==> src/rtl/pipe_pkg.sv <==
// Shared encodings for the writeback stage: source selects, load types and FSM states.
package pipe_pkg;

    localparam int PIPE_XLEN    = 32;
    localparam int PIPE_RADDR_W = 5;

    localparam logic [1:0] WB_SEL_ALU  = 2'b00;
    localparam logic [1:0] WB_SEL_LOAD = 2'b01;
    localparam logic [1:0] WB_SEL_LINK = 2'b10;
    localparam logic [1:0] WB_SEL_RSVD = 2'b11;

    localparam logic [2:0] LD_LW  = 3'b000;
    localparam logic [2:0] LD_LH  = 3'b001;
    localparam logic [2:0] LD_LHU = 3'b010;
    localparam logic [2:0] LD_LB  = 3'b011;
    localparam logic [2:0] LD_LBU = 3'b100;

    typedef enum logic [1:0] {
        ST_IDLE     = 2'b00,
        ST_WRITE    = 2'b01,
        ST_WAIT_MEM = 2'b10
    } wb_state_e;

endpackage

==> src/rtl/load_align.sv <==
// Combinational load extraction: picks the addressed byte/halfword/word from a
// little-endian read word and sign- or zero-extends it; flags misaligned or illegal loads.
module load_align
    import pipe_pkg::*;
#(
    parameter int XLEN = PIPE_XLEN
) (
    input  logic [XLEN-1:0] rdata_i,
    input  logic [2:0]      load_type_i,
    input  logic [1:0]      addr_i,
    output logic [XLEN-1:0] data_o,
    output logic            err_o
);

    logic [15:0] half;
    logic [7:0]  byteVal;

    always_comb begin
        half    = addr_i[1] ? rdata_i[31:16] : rdata_i[15:0];
        byteVal = rdata_i[8*addr_i +: 8];
        data_o  = '0;
        err_o   = 1'b0;
        unique case (load_type_i)
            LD_LW: begin
                if (addr_i != 2'b00) err_o = 1'b1;
                else                 data_o = rdata_i;
            end
            LD_LH, LD_LHU: begin
                if (addr_i[0]) begin
                    err_o = 1'b1;
                end else if (load_type_i == LD_LH) begin
                    data_o = {{(XLEN-16){half[15]}}, half};
                end else begin
                    data_o = {{(XLEN-16){1'b0}}, half};
                end
            end
            LD_LB:   data_o = {{(XLEN-8){byteVal[7]}}, byteVal};
            LD_LBU:  data_o = {{(XLEN-8){1'b0}}, byteVal};
            default: err_o = 1'b1;
        endcase
    end

endmodule

==> src/rtl/wb_stage.sv <==
// Writeback stage: retires one instruction at a time, waits for load data when needed,
// and presents a single-cycle register-file write plus a forwarding tap and retire counter.
module wb_stage
    import pipe_pkg::*;
#(
    parameter int XLEN    = PIPE_XLEN,
    parameter int RADDR_W = PIPE_RADDR_W,
    parameter int CNT_W   = 32
) (
    input  logic               CLK,
    input  logic               RST,
    input  logic               in_valid,
    output logic               in_ready,
    input  logic [RADDR_W-1:0] in_rwd,
    input  logic [1:0]         in_wb_sel,
    input  logic [XLEN-1:0]    in_alu_result,
    input  logic [XLEN-1:0]    in_link_addr,
    input  logic [2:0]         in_load_type,
    input  logic               mem_rvalid,
    input  logic [XLEN-1:0]    mem_rdata,
    output logic [RADDR_W-1:0] rwd,
    output logic [XLEN-1:0]    wb_data,
    output logic               fwd_valid,
    output logic [RADDR_W-1:0] fwd_rwd,
    output logic [XLEN-1:0]    fwd_data,
    output logic               align_err,
    output logic               busy,
    output logic [CNT_W-1:0]   retire_count
);

    wb_state_e          state_q, state_d;
    logic [RADDR_W-1:0] rwd_q, rwd_d;
    logic [XLEN-1:0]    wbData_q, wbData_d;
    logic               fwdValid_q;
    logic               alignErr_q, alignErr_d;
    logic [CNT_W-1:0]   count_q, count_d;
    logic [RADDR_W-1:0] ldRwd_q, ldRwd_d;
    logic [2:0]         ldType_q, ldType_d;
    logic [1:0]         ldAddr_q, ldAddr_d;

    logic               accept;
    logic               retire;
    logic [XLEN-1:0]    alignData;
    logic               alignErr;

    load_align #(.XLEN(XLEN)) u_load_align (
        .rdata_i     (mem_rdata),
        .load_type_i (ldType_q),
        .addr_i      (ldAddr_q),
        .data_o      (alignData),
        .err_o       (alignErr)
    );

    assign in_ready = (state_q != ST_WAIT_MEM);
    assign accept   = in_valid && in_ready;

    // Every retirement is counted on the edge where its outcome is decided.
    always_comb begin
        state_d    = ST_IDLE;
        rwd_d      = '0;
        wbData_d   = wbData_q;
        alignErr_d = 1'b0;
        retire     = 1'b0;
        ldRwd_d    = ldRwd_q;
        ldType_d   = ldType_q;
        ldAddr_d   = ldAddr_q;

        if (state_q == ST_WAIT_MEM) begin
            state_d = ST_WAIT_MEM;
            if (mem_rvalid) begin
                retire  = 1'b1;
                state_d = ST_IDLE;
                if (alignErr) begin
                    alignErr_d = 1'b1;
                end else if (ldRwd_q != '0) begin
                    rwd_d    = ldRwd_q;
                    wbData_d = alignData;
                    state_d  = ST_WRITE;
                end
            end
        end else if (accept) begin
            unique case (in_wb_sel)
                WB_SEL_ALU, WB_SEL_LINK: begin
                    retire = 1'b1;
                    if (in_rwd != '0) begin
                        rwd_d    = in_rwd;
                        wbData_d = (in_wb_sel == WB_SEL_ALU) ? in_alu_result : in_link_addr;
                        state_d  = ST_WRITE;
                    end
                end
                WB_SEL_LOAD: begin
                    ldRwd_d  = in_rwd;
                    ldType_d = in_load_type;
                    ldAddr_d = in_alu_result[1:0];
                    state_d  = ST_WAIT_MEM;
                end
                default: retire = 1'b1;
            endcase
        end

        count_d = count_q + (retire ? CNT_W'(1) : CNT_W'(0));
    end

    always_ff @(posedge CLK) begin
        if (RST) begin
            state_q    <= ST_IDLE;
            rwd_q      <= '0;
            wbData_q   <= '0;
            fwdValid_q <= 1'b0;
            alignErr_q <= 1'b0;
            count_q    <= '0;
            ldRwd_q    <= '0;
            ldType_q   <= '0;
            ldAddr_q   <= '0;
        end else begin
            state_q    <= state_d;
            rwd_q      <= rwd_d;
            wbData_q   <= wbData_d;
            fwdValid_q <= (rwd_d != '0);
            alignErr_q <= alignErr_d;
            count_q    <= count_d;
            ldRwd_q    <= ldRwd_d;
            ldType_q   <= ldType_d;
            ldAddr_q   <= ldAddr_d;
        end
    end

    assign rwd          = rwd_q;
    assign wb_data      = wbData_q;
    assign fwd_valid    = fwdValid_q;
    assign fwd_rwd      = rwd_q;
    assign fwd_data     = wbData_q;
    assign align_err    = alignErr_q;
    assign busy         = (state_q != ST_IDLE);
    assign retire_count = count_q;

endmodule

==> config.mk <==
export PLATFORM = ihp-sg13g2
export DESIGN_NAME = wb_stage
export DESIGN_NICKNAME = d
export VERILOG_FILES = /design/src/rtl/pipe_pkg.sv /design/src/rtl/load_align.sv /design/src/rtl/wb_stage.sv
export SDC_FILE = /design/constraint.sdc
export NUM_CORES = 1
export LEC_CHECK = 0
export ABC_AREA = 1
export BUFFER_PORTS_ARGS = -buffer_cell sg13g2_buf_2
export CORE_ASPECT_RATIO = 0.9
export CORE_MARGIN = 24
export CORE_UTILIZATION = 50
export DETAILED_ROUTE_END_ITERATION = 12
export PLACE_DENSITY = 0.84
export SYNTH_ARGS = -nofsm -noshare
export SYNTH_HDL_FRONTEND = slang
export SYNTH_SLANG_ARGS = --single-unit
==> constraint.sdc <==
create_clock -name CLK -period 2.1 [get_ports CLK]
set_input_delay 0.42 -clock CLK [delete_from_list [all_inputs] [get_ports CLK]]
set_output_delay 0.42 -clock CLK [all_outputs]
set_load 0.05 [all_outputs]
==> ihp-sg13g2_excerpts/config.mk <==
# Excerpt of ihp-sg13g2/config.mk
# The design's config.mk overrides what is set with ?=.
export DONT_USE_CELLS += \
sg13g2_lgcp_1 \
sg13g2_sighold \
sg13g2_slgcp_1 \
sg13g2_dfrbp_2
export IO_PLACER_V ?= Metal2
export IO_PLACER_H ?= Metal3
export MIN_ROUTING_LAYER    ?= Metal2
export MAX_ROUTING_LAYER    ?= Metal5
==> ihp-sg13g2_excerpts/tech.lef <==
# Excerpt of ihp-sg13g2/lef/sg13g2_tech.lef
LAYER Metal2
  TYPE ROUTING ;
  DIRECTION VERTICAL ;
  PITCH 0.48 ;
  WIDTH 0.20 ;
END Metal2
LAYER Metal3
  TYPE ROUTING ;
  DIRECTION HORIZONTAL ;
  PITCH 0.42 ;
  WIDTH 0.20 ;
END Metal3
LAYER Metal4
  TYPE ROUTING ;
  DIRECTION VERTICAL ;
  PITCH 0.48 ;
  WIDTH 0.20 ;
END Metal4
LAYER Metal5
  TYPE ROUTING ;
  DIRECTION HORIZONTAL ;
  PITCH 0.42 ;
  WIDTH 0.20 ;
END Metal5
# Excerpt of ihp-sg13g2/lef/sg13g2_stdcell.lef
SITE CoreSite
  CLASS CORE ;
  SIZE 0.48 BY 3.78 ;
END CoreSite
==> ihp-sg13g2_excerpts/setRC.tcl <==
# Excerpt of ihp-sg13g2/setRC.tcl
# Resistance in kohm and capacitance in pF, per um of wire. Final timing uses extracted values instead.
set_layer_rc -layer Metal2 -resistance 2.53519E-03 -capacitance 1.69121E-04
set_layer_rc -layer Metal3 -resistance 1.54329E-03 -capacitance 1.82832E-04
set_layer_rc -layer Metal4 -resistance 6.31424E-04 -capacitance 1.66454E-04
set_layer_rc -layer Metal5 -resistance 6.84051E-04 -capacitance 8.57431E-05
set_wire_rc -signal -resistance 2.07259E-03 -capacitance 1.73072E-04
set_wire_rc -clock -resistance 2.48603E-03 -capacitance 1.44812E-04
==> ihp-sg13g2_excerpts/cells.lib <==
/* An excerpt, not the whole library; the values are those that the flow read. Cells: for some kinds
   of gate, the type with the most total area after synthesis (run 1). Some cells of the worst setup
   path after synthesis (run 1) are included. Delay tables are given for some arcs of that path.
   Everything else is left out. */
/* ihp-sg13g2/lib/sg13g2_stdcell_typ_1p20V_25C.lib */
library (sg13g2_stdcell_typ_1p20V_25C) {
  delay_model : table_lookup;
  capacitive_load_unit (1,pf);
  leakage_power_unit : "1pW";
  time_unit : "1ns";
  voltage_unit : "1V";
  input_threshold_pct_fall : 50;
  input_threshold_pct_rise : 50;
  nom_temperature : 25;
  nom_voltage : 1.2;
  output_threshold_pct_fall : 50;
  output_threshold_pct_rise : 50;
  slew_lower_threshold_pct_fall : 20;
  slew_lower_threshold_pct_rise : 20;
  slew_upper_threshold_pct_fall : 80;
  slew_upper_threshold_pct_rise : 80;
  operating_conditions (sg13g2_stdcell_typ_1p20V_25C) {
    process : 1;
    temperature : 25;
    voltage : 1.2;
  }
  lu_table_template (TIMING_DELAY_7x7ds1) {
    variable_1 : input_net_transition;
    variable_2 : total_output_net_capacitance;
  }
  cell (sg13g2_a21oi_1) {
    area : 9.072;
    cell_leakage_power : 114.477;
    pin (Y) {
      direction : "output";
      function : "!((A1*A2)+B1)";
      max_capacitance : 0.3;
    }
    pin (A1) {
      direction : "input";
      capacitance : 0.00301392;
      rise_capacitance : 0.00298592;
      fall_capacitance : 0.00304192;
    }
    pin (A2) {
      direction : "input";
      capacitance : 0.00304949;
      rise_capacitance : 0.00309582;
      fall_capacitance : 0.00300316;
    }
    pin (B1) {
      direction : "input";
      capacitance : 0.00287829;
      rise_capacitance : 0.0029488;
      fall_capacitance : 0.00280779;
    }
  }
  cell (sg13g2_dfrbpq_1) {
    area : 48.9888;
    cell_leakage_power : 510.516;
    pin (Q) {
      direction : "output";
      function : "IQ";
      max_capacitance : 0.3;
    }
    pin (CLK) {
      direction : "input";
      capacitance : 0.00276968;
      rise_capacitance : 0.00296935;
      fall_capacitance : 0.00253673;
    }
    pin (D) {
      direction : "input";
      capacitance : 0.00141962;
      rise_capacitance : 0.00140953;
      fall_capacitance : 0.00142972;
    }
    pin (RESET_B) {
      direction : "input";
      capacitance : 0.00508666;
      rise_capacitance : 0.00509659;
      fall_capacitance : 0.00507838;
    }
    ff (IQ,IQN) {
      clear : "RESET_B'";
      clocked_on : "CLK";
      next_state : "D";
    }
  }
  cell (sg13g2_nand2_1) {
    area : 7.2576;
    cell_leakage_power : 81.2456;
    pin (Y) {
      direction : "output";
      function : "!(A*B)";
      max_capacitance : 0.3;
      timing () {
        related_pin : "A";
        timing_sense : negative_unate;
        timing_type : combinational;
        cell_rise (TIMING_DELAY_7x7ds1) {
          index_1 ("0.0186, 0.0966, 0.174, 0.3294, 0.6408, 1.263, 2.5074");
          index_2 ("0.001, 0.0234, 0.039, 0.0648, 0.108, 0.18, 0.3");
          values ( \
            "0.022718, 0.0868603, 0.130096, 0.20142, 0.320847, 0.520133, 0.85146", \
            "0.0437056, 0.129513, 0.174291, 0.246105, 0.365471, 0.565524, 0.89649", \
            "0.0541793, 0.163308, 0.213434, 0.287968, 0.407899, 0.606988, 0.938816", \
            "0.0673349, 0.215685, 0.278617, 0.36541, 0.493274, 0.695091, 1.0268", \
            "0.0822709, 0.29173, 0.37664, 0.49014, 0.644312, 0.865312, 1.20561", \
            "0.0964593, 0.388683, 0.511224, 0.665425, 0.871485, 1.1448, 1.53076", \
            "0.10454, 0.507495, 0.681373, 0.905076, 1.19194, 1.56387, 2.05647" \
          );
        }
      }
    }
    pin (A) {
      direction : "input";
      capacitance : 0.00288593;
      rise_capacitance : 0.00292764;
      fall_capacitance : 0.00284422;
    }
    pin (B) {
      direction : "input";
      capacitance : 0.00297812;
      rise_capacitance : 0.00309603;
      fall_capacitance : 0.0028602;
    }
  }
  cell (sg13g2_nor2b_1) {
    area : 9.072;
    pin (Y) {
      direction : "output";
      function : "!(A+!B_N)";
      max_capacitance : 0.3;
      timing () {
        related_pin : "B_N";
        timing_sense : positive_unate;
        timing_type : combinational;
        cell_rise (TIMING_DELAY_7x7ds1) {
          index_1 ("0.0186, 0.0966, 0.174, 0.3294, 0.6408, 1.263, 2.5074");
          index_2 ("0.001, 0.0234, 0.039, 0.0648, 0.108, 0.18, 0.3");
          values ( \
            "0.0718906, 0.203199, 0.292994, 0.441362, 0.689935, 1.10338, 1.79305", \
            "0.105429, 0.236985, 0.327056, 0.475574, 0.724119, 1.13847, 1.82787", \
            "0.126989, 0.258726, 0.348764, 0.49739, 0.746092, 1.15988, 1.85035", \
            "0.15766, 0.290193, 0.380441, 0.529099, 0.777586, 1.19165, 1.88131", \
            "0.199678, 0.335331, 0.425212, 0.574097, 0.822785, 1.23694, 1.92687", \
            "0.257633, 0.399417, 0.489182, 0.638048, 0.887326, 1.3009, 1.99071", \
            "0.33249, 0.488753, 0.578974, 0.728364, 0.977157, 1.39116, 2.08124" \
          );
        }
      }
    }
    pin (A) {
      direction : "input";
      capacitance : 0.00292348;
      rise_capacitance : 0.00299738;
      fall_capacitance : 0.00284958;
    }
    pin (B_N) {
      direction : "input";
      capacitance : 0.00226593;
      rise_capacitance : 0.00229613;
      fall_capacitance : 0.00223574;
    }
  }
}
# Yosys cells after proc, flatten, opt, wreduce, memory -nomap -nowiden
# Index checks and enable logic that the tools add are counted.
[totals] wordCells=77 regBits=83
[op_classes] bitwise_logic=2 addsub=1 shifts=1 reduce_logical=17 muxes=36 eq_ne=11
[op_table] operator="$mux W32" count=11
[op_table] operator="$pmux W32 S4" count=1
[op_table] operator="$mux W5" count=7
[op_table] operator="$add A32 B1 Y32" count=1
[op_table] operator="$shiftx A32 B6 Y8" count=1
[op_table] operator="$mux W16" count=1
[op_table] operator="$reduce_bool A5 Y1" count=3
[op_table] operator="$mux W1" count=11
[op_table] operator="$reduce_bool A2 Y1" count=5
[op_table] operator="$eq A3 B2 Y1 const B" count=2
[op_table] operator="$mux W2" count=3
[op_table] operator="$ne A2 B2 Y1 const B" count=3
[op_table] operator="$reduce_and A6 Y1" count=1
[op_table] operator="$reduce_or A2 Y1" count=3
[op_table] operator="$eq A2 B2 Y1 const B" count=2
[op_table] operator="$pmux W2 S2" count=1
[op_table] operator="$eq A3 B1 Y1 const B" count=1
[op_table] operator="$eq A3 B3 Y1 const B" count=1
[op_table] operator="$logic_not A3 Y1" count=1
[op_table] operator="$pmux W1 S3" count=1
[op_table] operator="$reduce_and A3 Y1" count=1
[op_table] operator="$reduce_or A3 Y1" count=1
[op_table] operator="$eq A2 B1 Y1 const B" count=1
[op_table] operator="$logic_not A2 Y1" count=1
[op_table] operator="other kinds (3)" count=4

# Logic depth before layout (Yosys ltp)
# Gate-level depths: netlist (run 1).
[logic_depth] word_depth=8 mapped_depth=17 mapped_depth_nobuf=17

# Modules after synthesis
# From an unflattened synthesis (run 1), not the netlist that was laid out.
[hier_totals] cells_unflattened=714 area_unflattened_um2=9334.8
[modules_own_cells] mod="wb_stage" cells_per_inst=550 seq_area_each_um2=4017.1 area_each_um2=7977.7 instances=1
[modules_own_cells] mod="load_align" cells_per_inst=164 seq_area_each_um2=0.0 area_each_um2=1357.1 instances=1

# Worst setup path before layout (run 1)
# OpenSTA, ideal clock, no wires.
[synth_path] path_kind="input to register" startpoint="input in_wb_sel[1]" endpoint="register count_q[31] (netlist: retire_count[31])" setup_slack_ns=0.305 path_buffers=0 t_required_ns=1.979 arrival_time_ns=1.674 cell_stages=13 path_cell_list="inv_1 -> nand2_1 -> nand3_1 -> nand2_2 -> nand4_1 -> nor3_2 -> nand4_1 -> nor3_2 -> nand3_1 -> nor3_2 -> nand2_1 -> nand2b_1 -> nor2b_1"
[synth_between] elab_chain_len=6
[synth_lines] item="start: declaration" line_no="wb_stage.sv:15" text="input logic [1:0] in_wb_sel,"
[synth_lines] item="$eq A2 B1 Y1" line_no="wb_stage.sv:82" text="unique case (in_wb_sel)"
[synth_lines] item="$mux W1" line_no="wb_stage.sv:82"
[synth_lines] item="$mux W1" line_no="wb_stage.sv:81" text="end else if (accept) begin"
[synth_lines] item="$mux W1" line_no="wb_stage.sv:68" text="if (state_q == ST_WAIT_MEM) begin"
[synth_lines] item="$mux W1" line_no="wb_stage.sv:101" text="count_d = count_q + (retire ? CNT_W'(1) : CNT_W'(0));"
[synth_lines] item="$add A32 B1 Y32" line_no="wb_stage.sv:101"
[synth_lines] item="end signal: assignment" line_no="wb_stage.sv:121" text="count_q <= count_d;"
[synth_lines] item="end: declaration" line_no="wb_stage.sv:36" text="logic [CNT_W-1:0] count_q, count_d;"
# Every way passes these cells.
# A chain may end at the register's enable or synchronous reset.

# Worst setup path after layout (run 1)
[layout_path] startpoint="register state_q[0]" endpoint="register count_q[24] (netlist: retire_count[24])"
[layout_between] elab_chain_len=6 word_cells_on_any_way=7 classes_between="add/sub (1); eq/ne (2); mux (3); reduce/logical (1)"
[layout_lines] item="start: declaration" line_no="wb_stage.sv:31" text="wb_state_e state_q, state_d;"
[layout_lines] item="start signal: assignment" line_no="wb_stage.sv:116" text="state_q <= state_d;"
[layout_lines] item="$ne A2 B2 Y1" line_no="wb_stage.sv:54" text="assign in_ready = (state_q != ST_WAIT_MEM);"
[layout_lines] item="$logic_and A1 B1 Y1" line_no="wb_stage.sv:55" text="assign accept = in_valid && in_ready;"
[layout_lines] item="$mux W1" line_no="wb_stage.sv:81"
[layout_lines] item="$mux W1 (*)" line_no="wb_stage.sv:68"
[layout_lines] item="$mux W1 (*)" line_no="wb_stage.sv:101"
[layout_lines] item="$add A32 B1 Y32 (*)" line_no="wb_stage.sv:101"
# Mark *: on every way between the ends. The rest lies on a longest branch, timed or not.

# Use of the excerpt's cells after synthesis (run 1)
[synth_cell_usage] cell_type="dfrbpq_1" count=82 total_area_um2=4017.1
[synth_cell_usage] cell_type="nand2_1" count=102 total_area_um2=740.3
[synth_cell_usage] cell_type="a21oi_1" count=80 total_area_um2=725.8
[synth_cell_usage] cell_type="nor2b_1" count=5 total_area_um2=45.4
[synth_cell_usage] cell_type="other types (26)" count=390 total_area_um2=3324.6
[synth_cell_usage] cell_type="total" count=659 total_area_um2=8853.1

# Worst setup path after synthesis (run 1), arc by arc
# OpenSTA, ideal clock, no wires.
[synth_launch] path_kind="input to register" input_arrival_ns=0.4200
[synth_path_arcs] cell_type="inv_1" pins="A -> Y" edge_in_out="rise -> fall" input_slew_ns=0.0000 fanout=2 output_load_pF=0.0058 cell_delay_ns=0.0250 t_out_ns=0.4450
[synth_path_arcs] cell_type="nand2_1" pins="A -> Y" edge_in_out="fall -> rise" input_slew_ns=0.0207 fanout=1 output_load_pF=0.0031 cell_delay_ns=0.0294 t_out_ns=0.4744
[synth_path_arcs] cell_type="nand3_1" pins="B -> Y" edge_in_out="rise -> fall" input_slew_ns=0.0232 fanout=1 output_load_pF=0.0055 cell_delay_ns=0.0821 t_out_ns=0.5565
[synth_path_arcs] cell_type="nand2_2" pins="A -> Y" edge_in_out="fall -> rise" input_slew_ns=0.0734 fanout=3 output_load_pF=0.0088 cell_delay_ns=0.0477 t_out_ns=0.6041
[synth_path_arcs] cell_type="nand4_1" pins="A -> Y" edge_in_out="rise -> fall" input_slew_ns=0.0386 fanout=3 output_load_pF=0.0111 cell_delay_ns=0.1451 t_out_ns=0.7492
[synth_path_arcs] cell_type="nor3_2" pins="C -> Y" edge_in_out="fall -> rise" input_slew_ns=0.1788 fanout=5 output_load_pF=0.0148 cell_delay_ns=0.1537 t_out_ns=0.9030
[synth_path_arcs] cell_type="nand4_1" pins="A -> Y" edge_in_out="rise -> fall" input_slew_ns=0.1471 fanout=2 output_load_pF=0.0109 cell_delay_ns=0.1815 t_out_ns=1.0845
[synth_path_arcs] cell_type="nor3_2" pins="C -> Y" edge_in_out="fall -> rise" input_slew_ns=0.1786 fanout=4 output_load_pF=0.0118 cell_delay_ns=0.1390 t_out_ns=1.2235
[synth_path_arcs] cell_type="nand3_1" pins="A -> Y" edge_in_out="rise -> fall" input_slew_ns=0.1307 fanout=2 output_load_pF=0.0084 cell_delay_ns=0.1281 t_out_ns=1.3516
[synth_path_arcs] cell_type="nor3_2" pins="C -> Y" edge_in_out="fall -> rise" input_slew_ns=0.1086 fanout=4 output_load_pF=0.0139 cell_delay_ns=0.1327 t_out_ns=1.4844
[synth_path_arcs] cell_type="nand2_1" pins="A -> Y" edge_in_out="rise -> fall" input_slew_ns=0.1332 fanout=1 output_load_pF=0.0029 cell_delay_ns=0.0695 t_out_ns=1.5539
[synth_path_arcs] cell_type="nand2b_1" pins="B -> Y" edge_in_out="fall -> rise" input_slew_ns=0.0499 fanout=1 output_load_pF=0.0023 cell_delay_ns=0.0408 t_out_ns=1.5947
[synth_path_arcs] cell_type="nor2b_1" pins="B_N -> Y" edge_in_out="rise -> rise" input_slew_ns=0.0305 fanout=1 output_load_pF=0.0014 cell_delay_ns=0.0794 t_out_ns=1.6741
[synth_path_end] arrival_time_ns=1.6741 t_required_ns=1.9791 setup_slack_ns=0.3050

==> flow_metrics.py, run 1 <==
metrics = {
    "run_status": {
        "status": "complete, but fails checks",
        "violations": "fanout limit",
    },
    "route": {
        "dr_total_vias": 5244,
        "dr.pass1.iters": 4,
        "drt_iter0_markers": 419,
        "antenna_left": 0,
        "drc": 0,
        "wl_mm": 25.0,
        "top_layer_used": "Metal5",
        "wl_per_cell_um": 25.8,
        "vias_per_cell": 5.41,
        "wl_metal2_mm": 13.0,
        "wl_metal4_um": 918,
        "route.metal3.wl_mm": 11.1,
    },
    "power_and_ir_drop": {
        "power.internal_w": 0.00352,
        "p_seq_share_pct": 49.6,
        "switchingPower_w": 0.000930,
        "clkPwrFrac_pct": 38.1,
        "p_leak_nw": 372,
        "p_per_area_mw_per_mm2": 367,
        "pwr-share-comb_pct": 12.3,
        "switching_share_pct": 20.9,
        "peakVddDrop_v": 0.00755,
    },
    "cells_and_area": {
        "stdcell_count": 970,
        "drive_gt1_share_pct": 26.9,
        "final_common_cell": "buf_2",
        "nets": 1068,
        "fillers": 857,
        "design_area_sq_mm": 0.0121,
        "final_cell_mix": "223 x buf_2, 102 x nand2_1, 83 x inv_1",
        "area.growth.synth_to_final_pct": 36.9,
        "n_antenna_cell": 0,
    },
    "floorplanning": {
        "rows": 32,
        "die_height_um": 174,
        "ios": 220,
        "die_w_um": 188,
        "dieArea_sq_mm": 0.0328,
        "n_tap_cell": 0,
        "coreArea_sq_mm": 0.0170,
        "start_util_pct": 52.2,
    },
    "synthesis": {
        "ys_seq_elements": 82,
        "avgSynthCellArea_sq_um": 13.4,
        "ys_types": 30,
        "netlist_instances": 659,
        "ys_warn_count": 1,
        "ys_seq_area_share_pct": 45.4,
        "synth_area_sq_mm": 0.00885,
    },
    "global_routing": {
        "overflow": 0,
        "grt_pass1_wl_mm": 37.3,
        "antenna_found_initial": 0,
        "first_global_vias": 5335,
        "track_usage_pct": 10.1,
        "grt_max_degree": 17,
    },
    "place": {
        "pre_cts_slack_ns": 0.0158,
        "io_buffers": 219,
        "placedInstanceArea_sq_mm": 0.0113,
        "globalplace.congestion": 0.610,
        "place_hpwl_mm": 21.0,
        "place_inst": 937,
    },
    "clock_tree": {
        "clockBufferDepth": 2,
        "htreeDepth": 4,
        "path_clk_slew_ns": 0.03,
        "cts-root-buf": "buf_8",
        "numCtsBuffers": 17,
        "clock_latency_ns": 0.30,
        "tritoncts": "built",
        "clock_sinks": 82,
        "cts_resized": 0,
    },
    "setup_path": {
        "start_kind": "flop",
        "r2r_end": "retire_count[24]",
        "reg2reg_slack_ns": 0.21,
        "worstPathMaxFanout": 6,
        "endpoint": "retire_count[24]",
        "timing_worst_setup_path_type": "flop to flop",
        "cp.arrival_ns": 2.06,
        "startpoint": "state_q[0]",
        "ff2ff_path_depth": 16,
        "worstSetupEndpointType": "flop",
        "worstPathRequired_ns": 2.27,
        "r2r_start": "state_q[0]",
    },
    "timing": {
        "period_share_pct": 90.0,
        "hold_violations": 0,
        "setup_viol": 0,
        "tightest_slew_ns": 0.420,
        "fmax_mhz": 529,
        "drv_fanout": 1,
        "worst_slack_ns": 0.210,
        "max-slew-margin-rel_pct": 83.2,
        "fin_crit_ns": 1.89,
        "fin_tns_setup_ns": 0,
        "slew_viol_final": 0,
        "skew_ns": 0.0154,
        "worst_hold_slack_ns": 0.305,
    },
    "hold_path": {
        "min_path_type": "flop to flop",
    },
    "flow_run": {
        "drv_cap": 0,
    },
}
==> cells in the mapped netlist <==
master	number	share of area, %
nor3_1	27	2.8
a221oi_1	7	1.1
buf_1	71	5.8
nand3_1	22	2.3
nor3_2	5	0.92
dfrbpq_1	82	45
nand4_1	3	0.37
inv_1	69	4.2
xnor2_1	2	0.33
a21oi_1	80	8.2
and3_1	1	0.14
mux2_1	8	1.6
nor2_2	3	0.37
o21ai_1	59	6.0
buf_2	1	0.10
nor4_2	1	0.25
tiehi	1	0.082
nand3b_1	1	0.14
nor4_1	1	0.12
a22oi_1	31	3.8
nor2b_1	5	0.51
nand2_1	102	8.4
a21o_1	1	0.14
nand2_2	5	0.61
nand2b_1	4	0.41
nor2_1	56	4.6
and2_1	4	0.41
nor2b_2	3	0.43
inv_2	3	0.25
or4_1	1	0.16
==> worst max-delay path, stage by stage, from the launching register on <==
cell	delay, ns
dfrbpq_1	0.19
inv_2	0.04
nand2_2	0.09
inv_2	0.06
nand2_2	0.08
nand2_2	0.07
nand4_1	0.12
buf_4	0.12
nor3_2	0.10
nand3_1	0.13
nor2b_2	0.10
nand2_2	0.07
nor2b_2	0.09
nand2_1	0.14
nor3_1	0.19
and2_1	0.15
nor3_1	0.04
==> cell type report <==
| type | instances | area, sq um | share of cell area (%) |
|---|---|---|---|
| multi-input combinational | 432 | 3910 | 32.2 |
| clock inverter | 14 | 76.2 | 0.629 |
| timing repair buffer | 271 | 2380 | 19.6 |
| clock buffer | 17 | 749 | 6.18 |
| tie | 82 | 595 | 4.91 |
| inverter | 72 | 397 | 3.28 |
| sequential | 82 | 4020 | 33.1 |
==> sequential cells by signal, indices dropped and copies added (netlist names) <==
register / count
align_err: 1
fwd_rwd: 5
retire_count: 32
fwd_data: 32
ldAddr_q: 2
state_q: 2
ldType_q: 3
ldRwd_q: 5
==> routing by layer <==
layer | track usage (%) | up-vias
Metal5 | 0 | -
Metal4 | 0 | 3
Metal3 | 16.0 | 141
Metal2 | 25.3 | 2341
Metal1 | - | 2759
==> repair_timing <==
item	CTS	global route
endpoints found under the setup margin	0	12
hold buffers	0	0
setup buffers	0	2
==> through the flow <==
step                      total power (W)  utilization (%)
final                             0.00445             71.5
after global routing              0.00459             71.5
after CTS                         0.00447             71.4
after detailed placement          0.00277             66.5
after global placement            0.00276             66.5
after floorplan                   0.00257                -
==> power groups by stage <==
stage | combinational [W] | clock, W | sequential [W]
floorplan | 0.000280 | 0 | 0.00229
global placement | 0.000533 | 0 | 0.00223
detailed placement | 0.000537 | 0 | 0.00223
CTS | 0.000541 | 0.00172 | 0.00221
global route | 0.000592 | 0.00179 | 0.00221
finish | 0.000547 | 0.00170 | 0.00221
==> worst min path at each step <==
| stage | startpoint | to | slack [ns] | cells past startpoint |
|---|---|---|---|---|
| global route | mem_rvalid | align_err | 0.31 | 3 |
| global placement | retire_count[28] | retire_count[28] | 0.29 | 2 |
| floorplan | ldRwd_q[1] | ldRwd_q[1] | 0.28 | 2 |
| detailed placement | ldRwd_q[1] | ldRwd_q[1] | 0.29 | 2 |
| finish | fwd_data[9] | fwd_data[9] | 0.31 | 2 |
| CTS | ldRwd_q[1] | ldRwd_q[1] | 0.30 | 2 |
==> kinds of logic after synthesis <==
group | share of synthesized area (%)
other | 0.0820
xor gates and xnor gates | 0.328
buffers and inverters | 10.4
and+or+nand+nor | 22.8
AOI/OAI and AO/OA | 19.3
muxes | 1.64
DFF | 45.4
Power figures use the tool's default switching activity.
==> run 2: changes to the inputs <==
--- a/config.mk
+++ b/config.mk
@@ -11,5 +11,5 @@
 export CORE_MARGIN = 24
-export CORE_UTILIZATION = 50
+export CORE_UTILIZATION = 45
 export DETAILED_ROUTE_END_ITERATION = 12
-export PLACE_DENSITY = 0.84
+export PLACE_DENSITY = 0.77
 export SYNTH_ARGS = -nofsm -noshare
==> constraint.sdc (replaced) <==
create_clock -name CLK -period 2.1 [get_ports CLK]
set_input_delay 0.21 -clock CLK [delete_from_list [all_inputs] [get_ports CLK]]
set_output_delay 0.21 -clock CLK [all_outputs]
set_load 0.05 [all_outputs]
==> run 2 against run 1 <==
  * The run still ends with fanout limit unresolved
  * Combinational power barely moved
  * Clock-buffer cell count did not move
  * Hold slack got worse by 0.22 ns
  * Flip-flop and latch count did not move
  * Register-to-register slack got worse by 0.11 ns
  * Non-clock buffer count rose by 7
  * Cell area rose by 0.34%
  * First-iteration DRC count fell by 29%
  * Clock skew fell by 0.010 ns
  * Final cell count rose by 0.72%
  * Highest routed layer is now Metal4
==> flow_metrics.py, run 2 (synthesized netlist as in run 1, its figures left out) <==
metrics = {
    "timing": {
        "fmax_mhz": 499,
        "max-slew-margin-rel_pct": 81.4,
        "slew_viol_final": 0,
        "skew_ns": 0.00490,
        "drv_fanout": 1,
        "worst_hold_slack_ns": 0.0889,
        "setup_viol": 0,
        "fin_crit_ns": 2.00,
        "worst_slack_ns": 0.0964,
        "hold_violations": 0,
        "tightest_slew_ns": 0.467,
        "period_share_pct": 95.4,
    },
    "route": {
        "antenna_left": 0,
        "wl_per_cell_um": 27.0,
        "drc": 0,
        "dr.pass1.iters": 5,
        "wl_mm": 26.4,
        "drt_iter0_markers": 296,
        "vias_per_cell": 5.47,
        "dr_total_vias": 5340,
    },
    "place": {
        "io_buffers": 219,
        "pre_cts_slack_ns": 0.162,
        "place_hpwl_mm": 21.8,
        "globalplace.congestion": 0.566,
    },
    "power_and_ir_drop": {
        "p_leak_nw": 496,
        "peakVddDrop_v": 0.00886,
        "p_per_area_mw_per_mm2": 366,
    },
    "cells_and_area": {
        "nets": 1075,
        "drive_gt1_share_pct": 26.4,
        "area.growth.synth_to_final_pct": 37.4,
        "final_common_cell": "buf_2",
        "n_antenna_cell": 0,
        "fillers": 1033,
        "final_cell_mix": "220 x buf_2, 101 x nand2_1, 83 x inv_1",
    },
    "setup_path": {
        "worstPathRequired_ns": 2.26,
        "worstPathMaxFanout": 4,
        "cp.arrival_ns": 2.16,
        "worstSetupEndpointType": "flop",
        "timing_worst_setup_path_type": "flop to flop",
        "cpPeakStageDelay_ns": 0.18,
        "crit_path_frequent_cell": "nand2_2",
        "cp_cell_sequence": "inv_2 > nand2_2 > inv_2 > nand2_2 > nand2_2 > nand4_1 > nor3_2 > buf_1 > buf_1 > nand3_1 > nor2b_2 > nand2_2 > nor2b_2 > nand2_2 > nor2b_2 > nand2_1 > nor2b_1 > nor2_1 > nor3_1",
        "start_kind": "flop",
        "cp_slowest_cell": "dfrbpq_1",
    },
    "global_routing": {
        "first_global_vias": 5299,
        "grt_max_degree": 17,
        "grt_pass1_wl_mm": 38.5,
        "track_usage_pct": 9.65,
        "antenna_found_initial": 0,
        "overflow": 0,
    },
    "floorplanning": {
        "dieArea_sq_mm": 0.0355,
        "ios": 220,
        "start_util_pct": 46.6,
        "die_height_um": 181,
        "die_w_um": 196,
        "rows": 34,
        "coreArea_sq_mm": 0.0190,
        "n_tap_cell": 0,
    },
    "run_status": {
        "violations": "fanout limit",
        "status": "complete, but fails checks",
    },
    "clock_tree": {
        "clockBufferDepth": 2,
        "cts-root-buf": "buf_8",
        "numCtsBuffers": 17,
        "path_clk_slew_ns": 0.03,
        "ctsHoldBuffers": 0,
        "tritoncts": "built",
        "clock_latency_ns": 0.29,
        "htreeDepth": 4,
        "clock_sinks": 82,
    },
    "flow_run": {
        "drv_cap": 0,
    },
    "hold_path": {
        "min_path_type": "input pin to flop",
    },
}
run 2: changes by cell type in the layout (fill, tap and decap cells not counted):
| cell | previous run | this run |
|---|---|---|
| nand2_1 | 102 | 101 |
| buf_1 | 47 | 58 |
| nand2_2 | 5 | 6 |
| buf_4 | 1 | 0 |
| buf_2 | 223 | 220 |
run 2: final timing paths:
path / start / endpoint / slack [ns] / depth (start not counted)
max: state_q[0] / retire_count[16] / 0.1 / 19
min: RST / retire_count[1] / 0.09 / 2
max reg2reg: state_q[0] / retire_count[16] / 0.1 / 19
min reg2reg: ldRwd_q[1] / ldRwd_q[1] / 0.30 / 2
run 2: power by group:
part           switching (W)  internal [W]
Sequential         0.0000286       0.00218
Combinational       0.000369      0.000181
Clock               0.000532       0.00116
Total               0.000930       0.00352
run 2: timing repair:
item,CTS,global route
gates resized for setup,0,1
setup buffers,0,11
endpoints found under the setup margin,0,10
run 2: through the flow:
| step | total power, W | cells | cell area [sq um] | TNS, ns | util [%] |
|---|---|---|---|---|---|
| 2_1_floorplan | 0.00257 | 740 | 9440 | 0 | - |
| 3_3_place_gp | 0.00277 | 935 | 11300 | 0 | 59.2 |
| 3_5_place_dp | 0.00277 | 935 | 11300 | 0 | 59.2 |
| 4_1_cts | 0.00447 | 966 | 12100 | 0 | 63.6 |
| 5_1_grt | 0.00459 | 977 | 12200 | -0.206 | 64.0 |
| 6_report | 0.00445 | 977 | 12200 | 0 | 64.0 |
run 2: critical path: cells and delay by family (launching register included):
family | cells | cell delay [ns]
and+or+nand+nor | 15 | 1.42
buffers and inverters | 4 | 0.28
DFF | 1 | 0.18
run 2: layer usage:
| layer | share of wire, % | vias to the layer above | GRT usage [%] | wire length, um |
|---|---|---|---|---|
| Metal1 | - | 2770 | - | - |
| Metal2 | 54 | 2426 | 24.5 | 14100 |
| Metal4 | 3.0 | 0 | 0.111 | 793 |
| Metal5 | 0 | - | 0 | 0 |
| Metal3 | 43 | 144 | 15.0 | 11400 |
run 2: area by class of cell:
| cell class | instances | area [sq um] | share of cell area, % |
|---|---|---|---|
| sequential | 82 | 4020 | 33.0 |
| multi-input combinational | 432 | 3910 | 32.2 |
| timing repair buffer | 278 | 2420 | 19.9 |
| clock buffer | 17 | 749 | 6.16 |
| clock inverter | 14 | 76.2 | 0.626 |
| inverter | 72 | 397 | 3.27 |
| tie | 82 | 595 | 4.89 |
==> run 3: changes to the inputs <==
==> constraint.sdc (replaced) <==
create_clock -name CLK -period 2.1 [get_ports CLK]
set_input_delay 0 -clock CLK [delete_from_list [all_inputs] [get_ports CLK]]
set_output_delay 0 -clock CLK [all_outputs]
set_load 0.05 [all_outputs]
==> run 3 against run 2 <==
  * The flow still finishes with violations (fanout limit)
  * Combinational power increased by 8.2%
  * Setup slack improved by 0.070 ns
  * Clock-buffer cell count unchanged
  * Critical path type unchanged
  * Critical endpoint is now retire_count[30]
  * Largest power group unchanged
==> flow_metrics.py, run 3 (synthesized netlist as in run 1, its figures left out) <==
metrics = {
    "floorplanning": {
        "coreArea_sq_mm": 0.0190,
        "rows": 34,
        "ios": 220,
        "start_util_pct": 46.6,
        "n_tap_cell": 0,
        "die_w_um": 196,
        "die_height_um": 181,
        "dieArea_sq_mm": 0.0355,
    },
    "clock_tree": {
        "numCtsBuffers": 17,
        "htreeDepth": 4,
        "clock_sinks": 82,
        "cts-root-buf": "buf_8",
        "clock_latency_ns": 0.30,
        "path_clk_slew_ns": 0.03,
        "cts_resized": 0,
        "tritoncts": "built",
        "clockBufferDepth": 2,
    },
    "global_routing": {
        "use_metal3_pct": 15.2,
        "antenna_found_initial": 0,
        "first_global_vias": 5498,
        "use_metal4_pct": 0.173,
        "grt_max_degree": 17,
        "metal2_usage_pct": 25.2,
        "overflow": 0,
        "track_usage_pct": 9.86,
        "grt-busiest-layer": "Metal2",
        "grt_pass1_wl_mm": 39.3,
    },
    "timing": {
        "skew_ns": 0.00884,
        "hold_violations": 0,
        "max-slew-margin-rel_pct": 80.2,
        "tightest_slew_ns": 0.497,
        "slew_viol_final": 0,
        "setup_viol": 0,
        "drv_fanout": 1,
        "period_share_pct": 92.1,
        "fin_tns_setup_ns": 0,
        "worst_slack_ns": 0.166,
        "fin_crit_ns": 1.93,
        "fmax_mhz": 517,
    },
    "setup_path": {
        "ff2ff_path_depth": 17,
        "worstPathRequired_ns": 2.27,
        "worstPathMaxFanout": 8,
        "timing_worst_setup_path_type": "flop to flop",
        "cp.arrival_ns": 2.11,
        "start_kind": "flop",
        "worstSetupEndpointType": "flop",
    },
    "cells_and_area": {
        "drive_gt1_share_pct": 25.7,
        "final_common_cell": "buf_2",
        "multi_input_area_sq_mm": 0.00391,
        "stdcell_count": 1007,
        "fillers": 1000,
        "final_cell_mix": "222 x buf_2, 102 x nand2_1, 83 x inv_1",
        "n_antenna_cell": 0,
        "nets": 1105,
        "seqCellArea_sq_mm": 0.00402,
        "area.growth.synth_to_final_pct": 43.6,
    },
    "place": {
        "io_buffers": 219,
        "place_inst": 933,
        "globalplace.congestion": 0.562,
        "place_hpwl_mm": 21.4,
        "pre_cts_slack_ns": 0.187,
    },
    "hold_path": {
        "min_path_type": "input pin to flop",
        "holdPathStages": 5,
    },
    "run_status": {
        "violations": "fanout limit",
        "status": "complete, but fails checks",
    },
    "power_and_ir_drop": {
        "peakVddDrop_v": 0.0184,
        "p_per_area_mw_per_mm2": 354,
        "p_leak_nw": 471,
    },
    "route": {
        "drt_iter0_markers": 354,
        "dr_total_vias": 5462,
        "vias_per_cell": 5.42,
        "wl_per_cell_um": 26.4,
        "antenna_left": 0,
        "drc": 0,
        "dr.pass1.iters": 5,
        "wl_mm": 26.6,
    },
    "flow_run": {
        "drv_cap": 0,
    },
}
==> run 3: cell types whose count changed in the layout (fill, tap and decap cells not counted) <==
| cell | change |
|---|---|
| nand2_2 | -1 |
| dlygate4sd3_1 | +37 |
| buf_1 | -9 |
| nand2_1 | +1 |
| buf_2 | +2 |
==> run 3: worst max-delay path, cell delays in order, from the launching register on <==
cell and delay [ns]:
dfrbpq_1 0.18, inv_2 0.04, nand2_2 0.07, inv_2 0.08, nand2_2 0.09, nand2_2 0.06
nand4_1 0.09, buf_2 0.11, nor3_2 0.16, nand4_1 0.14, buf_2 0.11, nor2_2 0.07
nand2_1 0.07, nor2_2 0.08, nand3b_1 0.20, nor2_2 0.12, a21oi_1 0.08, nor2_1 0.05
==> run 3: worst paths after layout <==
path | start | endpoint | slack (ns)
min | in_link_addr[27] | fwd_data[27] | 0.01
min reg2reg | retire_count[30] | retire_count[30] | 0.30
max reg2reg | state_q[0] | retire_count[30] | 0.17
max | state_q[0] | retire_count[30] | 0.17
==> run 3: where the power goes <==
part / switching (W) / total (W) / internal, W
registers: 0.0000293 / 0.00221 / 0.00218
logic: 0.000375 / 0.000595 / 0.000220
clock network: 0.000535 / 0.00169 / 0.00116
total: 0.000939 / 0.00450 / 0.00356
==> run 3: layout make-up <==
class	instances	area share, %
tie	82	4.68
clock buffer	17	5.89
sequential	82	31.6
timing repair buffer	308	23.4
multi-input combinational	432	30.7
inverter	72	3.12
clock inverter	14	0.599
==> run 3: per-layer routing <==
metal	vias up	routed length [um]	part of all wire, %
Metal3	154	11400	43
Metal5	-	4	0.015
Metal1	2834	-	-
Metal4	2	1080	4.1
Metal2	2472	14200	53
==> run 3: stage by stage <==
stage	area, sq um	hold slack [ns]	utilization [%]	power, W
2_1_floorplan	9440	0.112	-	0.00257
3_3_place_gp	11200	0.213	59.2	0.00277
3_5_place_dp	11200	0.211	59.2	0.00277
4_1_cts	12700	0.000658	66.6	0.00452
5_1_grt	12700	0.00834	66.9	0.00465
6_report	12700	0.0114	66.9	0.00450
==> run 3: timing repair <==
action,4_1_cts,5_1_grt
endpoints found under the setup margin,0,11
hold buffers,36,1
setup buffers,0,6
hold endpoints to repair,39,1
